==> config.mk <==
export PLATFORM = asap7
export DESIGN_NAME = drfm_mode_ctrl_flat
export DESIGN_NICKNAME = d
export VERILOG_FILES = /design/src/rtl/drfm_pkg.sv /design/src/rtl/drfm_mode_ctrl_if.sv /design/src/rtl/drfm_mode_ctrl_btn_debounce.sv /design/src/rtl/drfm_mode_ctrl.sv /design/src/flat_wrapper.sv
export SDC_FILE = /design/constraint.sdc
export NUM_CORES = 1
export LEC_CHECK = 0
export BUFFER_PORTS_ARGS = -buffer_cell BUFx4_ASAP7_75t_R
export CORE_MARGIN = 3
export CORE_UTILIZATION = 30
export CORNER = WC
export DETAILED_ROUTE_END_ITERATION = 10
export RECOVER_POWER = 50
export SLEW_MARGIN = 40
export SYNTH_ARGS = -nofsm -noshare
export SYNTH_HDL_FRONTEND = slang
export SYNTH_SLANG_ARGS = --single-unit
==> constraint.sdc <==
# times in ps, capacitances in fF
create_clock -name clk -period 1010 [get_ports clk]
set_input_delay 50.5 -clock clk [delete_from_list [all_inputs] [get_ports clk]]
set_output_delay 50.5 -clock clk [all_outputs]
set_load 0.5 [all_outputs]
==> src/rtl/drfm_pkg.sv <==
// Shared DRFM definitions: mode codes seen by the seven-segment driver,
// the Q4.4 unity scale constant, and the parameter bundle type.
package drfm_pkg;

    localparam int STATE_W = 4;
    localparam int PARAM_W = 8;

    localparam logic [STATE_W-1:0] ST_IDLE    = 4'b0000;
    localparam logic [STATE_W-1:0] ST_DELAY   = 4'b0001;
    localparam logic [STATE_W-1:0] ST_SCALE   = 4'b0010;
    localparam logic [STATE_W-1:0] ST_LOAD    = 4'b0100;
    localparam logic [STATE_W-1:0] ST_DOPPLER = 4'b1000;
    localparam logic [STATE_W-1:0] ST_ERR     = 4'b1111;

    localparam logic [PARAM_W-1:0] SCALE_UNITY_Q44 = 8'h10;

    typedef struct packed {
        logic [PARAM_W-1:0] delay;
        logic [PARAM_W-1:0] scale;
        logic [PARAM_W-1:0] doppler;
    } drfm_params_t;

    localparam drfm_params_t PARAMS_RESET = '{
        delay:   8'h00,
        scale:   SCALE_UNITY_Q44,
        doppler: 8'h00
    };

    // Bits needed for a counter running 0..limit-1, never narrower than one bit.
    function automatic int counter_width(input int limit);
        return (limit > 2) ? $clog2(limit) : 1;
    endfunction

endpackage

==> src/rtl/drfm_mode_ctrl_if.sv <==
// Front-panel / capture-memory bundle of the DRFM mode controller.
interface drfm_mode_ctrl_if;
    import drfm_pkg::*;

    logic               btn_n;
    logic [PARAM_W-1:0] sw;
    logic               load_done;
    logic [STATE_W-1:0] state;
    logic               load_start;
    logic [PARAM_W-1:0] delay_val;
    logic [PARAM_W-1:0] scale_val;
    logic [PARAM_W-1:0] doppler_val;
    logic               run;

    modport master (
        output btn_n, sw, load_done,
        input  state, load_start, delay_val, scale_val, doppler_val, run
    );

    modport slave (
        input  btn_n, sw, load_done,
        output state, load_start, delay_val, scale_val, doppler_val, run
    );

endinterface

==> src/rtl/drfm_mode_ctrl_btn_debounce.sv <==
// Pushbutton conditioning: 2-FF synchroniser, level debouncer and a
// single-cycle press pulse on each accepted 1->0 transition.
module btn_debounce
    import drfm_pkg::*;
#(
    parameter int DEBOUNCE_CYCLES = 500000
) (
    input  logic clk,
    input  logic rst_n,
    input  logic btn_n,
    output logic press
);

    localparam int CW = counter_width(DEBOUNCE_CYCLES);
    localparam logic [CW-1:0] CNT_LAST = CW'(DEBOUNCE_CYCLES - 1);

    logic          sync1;
    logic          sync2;
    logic          level;
    logic [CW-1:0] cnt;

    // A new level is taken only after DEBOUNCE_CYCLES consecutive samples
    // disagreeing with the current one; any agreeing sample restarts the run.
    always_ff @(posedge clk) begin
        if (!rst_n) begin
            sync1 <= 1'b1;
            sync2 <= 1'b1;
            level <= 1'b1;
            cnt   <= '0;
            press <= 1'b0;
        end else begin
            sync1 <= btn_n;
            sync2 <= sync1;
            press <= 1'b0;
            if (sync2 == level) begin
                cnt <= '0;
            end else if (cnt == CNT_LAST) begin
                level <= sync2;
                cnt   <= '0;
                press <= ~sync2;
            end else begin
                cnt <= cnt + CW'(1);
            end
        end
    end

endmodule

==> src/rtl/drfm_mode_ctrl.sv <==
// DRFM front-panel mode controller: steps the operator through sample load
// and delay/scale/doppler entry, latching each parameter from the switches.
module drfm_mode_ctrl
    import drfm_pkg::*;
#(
    parameter int DEBOUNCE_CYCLES = 500000,
    parameter int LOAD_TIMEOUT    = 1048576
) (
    input  logic              clk,
    input  logic              rst_n,
    drfm_mode_ctrl_if.slave   bus
);

    localparam int TW = counter_width(LOAD_TIMEOUT);
    localparam logic [TW-1:0] TCNT_LAST = TW'(LOAD_TIMEOUT - 1);

    logic               press;
    logic [STATE_W-1:0] state_q;
    logic               load_start_q;
    logic               run_q;
    drfm_params_t       params_q;
    logic [TW-1:0]      tcnt;

    btn_debounce #(
        .DEBOUNCE_CYCLES (DEBOUNCE_CYCLES)
    ) u_debounce (
        .clk   (clk),
        .rst_n (rst_n),
        .btn_n (bus.btn_n),
        .press (press)
    );

    // load_done is checked before the timeout so a completion arriving on the
    // final allowed cycle still counts as a successful load.
    always_ff @(posedge clk) begin
        if (!rst_n) begin
            state_q      <= ST_IDLE;
            load_start_q <= 1'b0;
            run_q        <= 1'b0;
            params_q     <= PARAMS_RESET;
            tcnt         <= '0;
        end else begin
            load_start_q <= 1'b0;
            case (state_q)
                ST_IDLE: begin
                    if (press) begin
                        state_q      <= ST_LOAD;
                        load_start_q <= 1'b1;
                        run_q        <= 1'b0;
                        tcnt         <= '0;
                    end
                end
                ST_LOAD: begin
                    if (bus.load_done) begin
                        state_q <= ST_DELAY;
                    end else if (tcnt == TCNT_LAST) begin
                        state_q <= ST_ERR;
                    end else begin
                        tcnt <= tcnt + TW'(1);
                    end
                end
                ST_DELAY: begin
                    if (press) begin
                        params_q.delay <= bus.sw;
                        state_q        <= ST_SCALE;
                    end
                end
                ST_SCALE: begin
                    if (press) begin
                        params_q.scale <= bus.sw;
                        state_q        <= ST_DOPPLER;
                    end
                end
                ST_DOPPLER: begin
                    if (press) begin
                        params_q.doppler <= bus.sw;
                        state_q          <= ST_IDLE;
                        run_q            <= 1'b1;
                    end
                end
                ST_ERR: begin
                    if (press) begin
                        state_q <= ST_IDLE;
                        run_q   <= 1'b0;
                    end
                end
                default: begin
                    state_q <= ST_IDLE;
                    run_q   <= 1'b0;
                end
            endcase
        end
    end

    assign bus.state       = state_q;
    assign bus.load_start  = load_start_q;
    assign bus.run         = run_q;
    assign bus.delay_val   = params_q.delay;
    assign bus.scale_val   = params_q.scale;
    assign bus.doppler_val = params_q.doppler;

endmodule

==> src/flat_wrapper.sv <==
// flat-port wrapper written by rule: the top's interface ports become plain ports
module drfm_mode_ctrl_flat import drfm_pkg::*;
#(
    parameter int DEBOUNCE_CYCLES = 500000,
    parameter int LOAD_TIMEOUT    = 1048576
)
  (clk, rst_n, bus_btn_n, bus_sw, bus_load_done, bus_state, bus_load_start, bus_delay_val, bus_scale_val, bus_doppler_val, bus_run);
  drfm_mode_ctrl_if bus_i ();
  input  logic clk;
  input  logic rst_n;
  input wire logic [$bits(bus_i.btn_n)-1:0] bus_btn_n;
  input wire logic [$bits(bus_i.sw)-1:0] bus_sw;
  input wire logic [$bits(bus_i.load_done)-1:0] bus_load_done;
  output wire logic [$bits(bus_i.state)-1:0] bus_state;
  output wire logic [$bits(bus_i.load_start)-1:0] bus_load_start;
  output wire logic [$bits(bus_i.delay_val)-1:0] bus_delay_val;
  output wire logic [$bits(bus_i.scale_val)-1:0] bus_scale_val;
  output wire logic [$bits(bus_i.doppler_val)-1:0] bus_doppler_val;
  output wire logic [$bits(bus_i.run)-1:0] bus_run;
  assign bus_i.btn_n = bus_btn_n;
  assign bus_i.sw = bus_sw;
  assign bus_i.load_done = bus_load_done;
  assign bus_state = bus_i.state;
  assign bus_load_start = bus_i.load_start;
  assign bus_delay_val = bus_i.delay_val;
  assign bus_scale_val = bus_i.scale_val;
  assign bus_doppler_val = bus_i.doppler_val;
  assign bus_run = bus_i.run;
  drfm_mode_ctrl #(.DEBOUNCE_CYCLES(DEBOUNCE_CYCLES), .LOAD_TIMEOUT(LOAD_TIMEOUT)) u_core (.clk(clk), .rst_n(rst_n), .bus(bus_i));
endmodule
* Word-level counts from Yosys, hierarchy flattened *
Cells that the tools add are included.

operators by class
  $add $sub $neg = 2
  reduce and logical (&&, ||, !) cells = 15
  bitwise logic cells = 5
  multiplexer cells = 15
  equality and inequality tests = 17

operators by type and width
  operator                                                         number
  20-bit two-way mux                                               3
  20-bit one-hot mux with 2 select lines                           1
  4-bit two-way mux                                                6
  20-bit by 1-bit adder with 20-bit output, second input constant  1
  20-bit == test, second input constant                            1
  4-bit one-hot mux with 5 select lines                            1
  19-bit by 1-bit adder with 19-bit output, second input constant  1
  19-bit == test, second input constant                            1
  2-bit != test, second input constant                             6
  2-bit AND reduction                                              5
  3-bit OR reduction                                               3
  4-bit == test, second input constant                             2
  1-bit inverter                                                   5
  5-bit AND reduction                                              1
  4-bit by 1-bit == test with 1-bit output, second input constant  1
  4-bit by 2-bit == test with 1-bit output, second input constant  1
  4-bit by 3-bit == test with 1-bit output, second input constant  1
  4-bit zero test                                                  1
  2-bit by 1-bit != test with 1-bit output, second input constant  2
  4-bit AND reduction                                              1
  2-bit OR reduction                                               2
  1-bit two-way mux                                                3
  3-bit by 2-bit != test with 1-bit output, second input constant  1
  1-bit one-hot mux with 3 select lines                            1
  3 further kinds                                                  3

word-level totals
  bits of input ports = 12
  word-level logic and storage cells = 66
  bits in registers = 73
  output and inout port bits = 30

* Depth between registers and ports, before layout *
Gate-level depths: netlist of the first run.

  depth after elaboration = 4
  mapped depth = 10
  mapped depth without buffers = 6

* Modules after synthesis *
Synthesis of the first run repeated with hierarchy kept, for this count alone.

unflattened totals
  cells, all modules = 413
  area, all modules = 52.313 µm²

modules (own cells, without submodules)
  module          area an instance (µm²)  times used  cells an instance
  drfm_mode_ctrl  37.164                  1           304
  btn_debounce    15.149                  1           109

* Least setup slack after synthesis of the first run *
No wires, ideal clock.

  kind = flip-flop to flip-flop
  from = reg u_core.u_debounce.cnt[0]
  to = reg u_core.u_debounce.cnt[16]
  arrival time = 479.4 ps
  clock period less this slack = 507.6 ps
  data required time = 981.8 ps
  stages on the path, launching flop included = 8
  setup slack = 502.4 ps
  path through = DFFHQNx1 -> OR5x1 -> BUFx6f -> OR3x1 -> OR5x1 -> OR2x2 -> XOR2x2 -> AND2x2

on the way
  longest elaborated chain between the ends = 2

RTL lines
  what                                                                                              RTL line                           RTL
  start: declaration                                                                                drfm_mode_ctrl_btn_debounce.sv:20  logic [CW-1:0] cnt;
  start signal: assignment                                                                          drfm_mode_ctrl_btn_debounce.sv:42  cnt <= cnt + CW'(1);
  parallel branches: the longest is 2 deep, another holds 19-bit by 1-bit adder with 19-bit output  -

Parallel ways; which one is timed is not known.
A chain may end at the register's enable or synchronous reset.

* Worst setup path in the final report of the first run *
  from = reg u_core.tcnt[0]
  to = reg u_core.tcnt[2]

on the way
  longest elaborated chain between the ends = 4

RTL lines
  what                                      RTL line              RTL
  start: declaration                        drfm_mode_ctrl.sv:22  logic [TW-1:0] tcnt;
  start signal: assignment                  drfm_mode_ctrl.sv:59  tcnt <= tcnt + TW'(1);
  20-bit by 1-bit adder with 20-bit output  drfm_mode_ctrl.sv:59
  20-bit two-way mux                        drfm_mode_ctrl.sv:56  end else if (tcnt == TCNT_LAST) begin
  20-bit two-way mux                        drfm_mode_ctrl.sv:54  if (bus.load_done) begin
  20-bit one-hot mux with 2 select lines    drfm_mode_ctrl.sv:44  case (state_q)

Several ways; a longest one is shown, not always the timed one. The select of a mux whose other input is x is not followed.

==> impl_metrics.tcl, run 1 <==
set metrics [dict create \
    io_buffers 41 \
    finalHoldViolCount 0 \
    placedCellCount 504 \
    synthFlopType "DFFHQNx1" \
    ys_ff_latch 73 \
    hold_path_depth 4 \
    gr-usage-all-layers 0.0332 \
    fin_hold_ws_ps 16.8 \
    fmax_mhz 1820 \
    core_area_um2 167 \
    cts_max_level 3 \
    drt-initial-drc-count 76 \
    area_delta_synth_final_pct 10.6 \
    overflow 0 \
    synth_cells 427 \
    cts_tree "built" \
    end_kind "flip-flop" \
    synth_nets 439 \
    crit_fanout 7 \
    via_per_inst 6.59 \
    yosysUniqueCellTypes 29 \
    skew_ps 6.76 \
    setup_viol 0 \
    min_path_type "in2reg" \
    drc 0 \
    synth_area_per_cell_um2 0.122 \
    ff2ff_path_depth 8 \
    rsz0062_at_grt "false" \
    ys_warn_count 1 \
    critPathKind "reg2reg" \
    synth_top_area_cell "DFFHQNx1" \
    synth.top_cell.area_share 0.410 \
    drive_above_1_share 0.338 \
    nets 436 \
    clockBufferDepth 2 \
    die_w_um 19.2 \
    arrival_ps 623 \
    fp.dieH_um 19.2 \
    grt_max_degree 69 \
    wl_per_cell_um 1.89 \
    grt_pass1_wl_mm 1.58 \
    slew_headroom -0.0204 \
    vias 3445 \
    dp_hpwl_um 729 \
    period_needed_ps 551 \
    first_pass_iters 3 \
    status "complete, but fails checks" \
    fin_crit_sh 0.545 \
    synth_common_cells "73 x DFFHQNx1, 61 x BUFx2, 59 x INVx1, 33 x OA211x2" \
    p_leak_nw 839 \
    stdcell_count 523 \
    violations "slew limit" \
    synth_most_common_cell "DFFHQNx1" \
    dp_slack_ps 454 \
    clock_latency_ps 94 \
    cts_resized 0 \
    synth.area.top_cells "DFFHQNx1 41%, BUFx2 8.6%, OA211x2 7.4%" \
    grt_pass1_vias 3224 \
    diodes 0 \
    ios 42 \
    fin_setup_tns_ps 0 \
    routed_wl_um 990 \
    ir_drop_mv 1.07 \
    p_per_area_nw_per_um2 2330 \
    async_reset_ff_frac 0 \
    drtAntennaViolNets 0 \
    start_util 0.312 \
    netlist_area_um2 51.9 \
    tightest_slew_ps 327 \
    rows 47 \
    worst_ep_required_time_ps 1083 \
    clkTransAtPathRegs_ps 34 \
    seq_area_frac_synth 0.410 \
    cp-start-kind "flip-flop" \
    setup_slack_ps 459 \
    drv_slew 69 \
    cts_root_buf "BUFx4" \
    maxCapViolations 0 \
    cts_inserted_buffers 9 \
    gp_congestion 0.540 \
    dieArea_um2 367 \
    cts_sinks 73 \
    cts_setup_buffers 0 \
]
placed cells by master (no fill, tap or decap):
master / instances
AND5x1: 4
AO32x1: 10
AOI21x1: 1
DFFHQNx1: 73
NOR3x1: 1
NAND2x1: 18
XNOR2x1: 1
AND2x2: 11
OR3x1: 15
OR5x1: 4
INVx3: 2
INVx1: 59
BUFx4: 49
OR2x2: 19
INVx5: 1
AND3x1: 31
BUFx3: 7
BUFx2: 2
XOR2x2: 6
OR4x1: 7
NOR2x1: 4
AO33x2: 1
AND4x1: 15
INVx2: 1
OA31x2: 1
BUFx4f: 1
AND2x4: 1
BUFx24: 3
OA21x2: 6
MAJx2: 1
OA211x2: 33
OAI21x1: 10
AO21x1: 31
critical path: stages (launching register included):
cell,delay [ps]
DFFHQNx1,101
OR3x1,71
OR4x1,90
OR3x1,72
AOI21x1,45
BUFx3,47
BUFx3,35
AND2x2,32
OA31x2,36
repair_timing:
item                                    in CTS  in global routing
endpoints found under the setup margin       0                  0
hold endpoints to repair                     1                  0
hold buffers                                 1                  0
flip-flops by register name, indices dropped and copies added (netlist names):
register,cells
u_core.tcnt,20
u_core.u_debounce.cnt,19
u_core.bus.delay_val,8
u_core.bus.doppler_val,8
u_core.bus.scale_val,8
u_core.bus.state,4
u_core.bus.load_start,1
u_core.bus.run,1
u_core.u_debounce.level,1
u_core.u_debounce.press,1
u_core.u_debounce.sync1,1
u_core.u_debounce.sync2,1
cell families (layout without fill, tap and decap cells):
group	Yosys count	in the layout	synth area share
XOR/XNOR	7	7	0.0219
flip-flops	73	73	0.410
adder cells (fa/ha/maj)	1	1	0.00253
AO/OA/AOI/OAI	93	93	0.192
AND/OR/NAND/NOR	130	130	0.232
buffers and inverters	123	125	0.141
final timing paths:
path | startpoint | end | slack, ps
max | u_core.tcnt[0] | u_core.tcnt[2] | 459
min reg2reg | u_core.u_debounce.sync1 | u_core.u_debounce.sync2 | 60
min | bus_btn_n | u_core.u_debounce.sync1 | 17
max reg2reg | u_core.tcnt[0] | u_core.tcnt[2] | 459
metal layers:
metal,global-route usage,up-vias,routed length (um)
M1,-,1420,-
M2,0.0797,1848,452
M3,0.0578,158,425
M4,0.0157,19,92
M5,0.00935,0,19
M6,0,0,0
M7,0,-,0
power breakdown:
group           total [W]  switching, W  internal [W]
sequential      0.0000673  0.0000000895     0.0000671
combinational  0.00000304    0.00000142    0.00000102
clock           0.0000633     0.0000249     0.0000383
total            0.000134     0.0000264      0.000106
through the flow:
stage	total power, W	cell area [um2]	utilization
5_1_grt	0.000137	57.4	0.345
4_1_cts	0.000135	57.3	0.344
3_5_place_dp	0.0000732	54.6	0.328
2_1_floorplan	0.0000720	51.9	-
3_3_place_gp	0.0000731	54.2	0.325
6_report	0.000134	57.4	0.345
cell type report:
| cell class | instances | area [um2] |
|---|---|---|
| well taps | 94 | 2.74 |
| multi-input cells | 231 | 23.3 |
| flip-flops and latches | 73 | 21.3 |
| clock inverters | 3 | 0.248 |
| fillers | 782 | 109 |
| inverters | 60 | 2.64 |
| clock buffers | 13 | 2.35 |
| repair buffers | 49 | 4.84 |
No activity file was read; power rests on OpenSTA's default activity.
==> run 2: changes to the inputs <==
clock period = 553 ps   (was 1010 ps; I/O delays follow)
==> run 2 against run 1 <==
Net effect: the run now ends clean; sequential cell count unchanged; critical path depth decreased by 1; design area increased by 1.1%; global-route usage about the same; clock power up 39%; register-to-register slack lost 410 ps; highest routed layer unchanged; first-iteration DRC count decreased by 49%.
==> impl_metrics.tcl, run 2 (synthesized netlist as in run 1, its figures left out) <==
set metrics [dict create \
    finalInstanceArea_um2 58.0 \
    grt_pass1_wl_mm 1.56 \
    clockBufferDepth 2 \
    die_w_um 19.2 \
    setup_slack_ps 44.6 \
    cts_resized 0 \
    ios 42 \
    fmax_mhz 1970 \
    fin_hold_ws_ps 7.12 \
    start_util 0.312 \
    vias 3516 \
    dp_hpwl_um 737 \
    drive_above_1_share 0.357 \
    finalHoldViolCount 0 \
    cts_setup_buffers 0 \
    ir_drop_mv 1.40 \
    largest_reg_flops 20 \
    cts_root_buf "BUFx4" \
    drtAntennaViolNets 0 \
    gr-usage-all-layers 0.0330 \
    p_leak_nw 838 \
    drc 0 \
    clkTransAtPathRegs_ps 33 \
    post-route-util 0.348 \
    crit_fanout 14 \
    cp-start-kind "flip-flop" \
    routed_wl_um 997 \
    period_needed_ps 508 \
    diodes 0 \
    first_pass_iters 3 \
    end_kind "flip-flop" \
    fp.dieH_um 19.2 \
    overflow 0 \
    area_delta_synth_final_pct 11.8 \
    regMostFlops "u_core.tcnt" \
    io_buffers 41 \
    p_per_area_nw_per_um2 3750 \
    wl_per_cell_um 1.86 \
    tightest_slew_ps 117 \
    via_per_inst 6.55 \
    largestRegisters "u_core.tcnt (20), u_core.u_debounce.cnt (19)" \
    arrival_ps 580 \
    maxCapViolations 0 \
    status "finished clean" \
    clock_latency_ps 93 \
    cts_tree "built" \
    final_cell_mix "73 x DFFHQNx1, 60 x INVx1, 50 x BUFx4, 33 x OA211x2" \
    setup_viol 0 \
    worst_ep_required_time_ps 625 \
    cts_max_level 3 \
    dp_slack_ps 44.8 \
    grt_pass1_vias 3228 \
    final_common_cell "DFFHQNx1" \
    drv_slew 0 \
    rows 47 \
    cts_inserted_buffers 9 \
    skew_ps 6.71 \
    dieArea_um2 367 \
    fin_crit_sh 0.919 \
    rsz0062_at_grt "false" \
    grt_max_degree 69 \
    core_area_um2 167 \
    drt-initial-drc-count 39 \
    cts_sinks 73 \
    ff2ff_setup_slack_ps 45 \
    critPathKind "reg2reg" \
    nets 450 \
    post_dp_cell_area_um2 54.7 \
    fin_setup_tns_ps 0 \
    min_path_type "in2reg" \
    slew_headroom 0.633 \
    gp_congestion 0.540 \
]
run 2: cell count changes in the layout (fill, tap and decap cells not counted), moves of 3 or more:
| cell | before | now |
|---|---|---|
| BUFx2 | 2 | 19 |
| BUFx24 | 3 | 0 |
| BUFx3 | 7 | 2 |
| BUFx4f | 1 | 4 |
run 2: final timing paths:
check	from	end	cells past startpoint
worst max-delay path	u_core.tcnt[0]	u_core.tcnt[10]	7
worst min-delay path	rst_n	u_core.u_debounce.sync1	4
worst max register to register	u_core.tcnt[0]	u_core.tcnt[10]	7
worst min register to register	u_core.u_debounce.sync1	u_core.u_debounce.sync2	2
run 2: power by group:
part	leakage, nW	switching [W]	internal, W
registers	186	0.000000168	0.000123
logic	620	0.00000304	0.00000343
clock network	31.8	0.0000414	0.0000462
total	838	0.0000447	0.000172
run 2: routing by layer:
layer	track usage	wire length (um)	up-vias
M5	0.00772	15	0
M1	-	-	1448
M4	0.0173	84	16
M3	0.0591	436	158
M2	0.0769	460	1894
M7	0	0	-
M6	0	0	0
run 2: final cells by class:
class                      instances  area, um2
clock buffer                      16       1.87
fill                             807        108
inverter                          60       2.62
multi-input combinational        231       23.3
sequential                        73       21.3
tap                               94       2.74
timing repair buffer              63       6.20
run 2: metrics by stage:
stage,power (W),cells
2_1_floorplan,0.000131,427
3_3_place_gp,0.000133,506
3_5_place_dp,0.000133,506
4_1_cts,0.000218,532
5_1_grt,0.000224,537
6_report,0.000218,537
run 2: worst max-delay path, cell delays in order (launching register included):
cell	delay (ps)
DFFHQNx1	101
OR3x1	71
OR4x1	90
OR3x1	71
AOI21x1	26
BUFx3	51
AO21x1	36
OA211x2	40
run 2: repair_timing:
action / 4_1_cts / 5_1_grt
hold buffers: 10 / 3
endpoints found under the hold margin: 17 / 3
endpoints found under the setup margin: 0 / 0
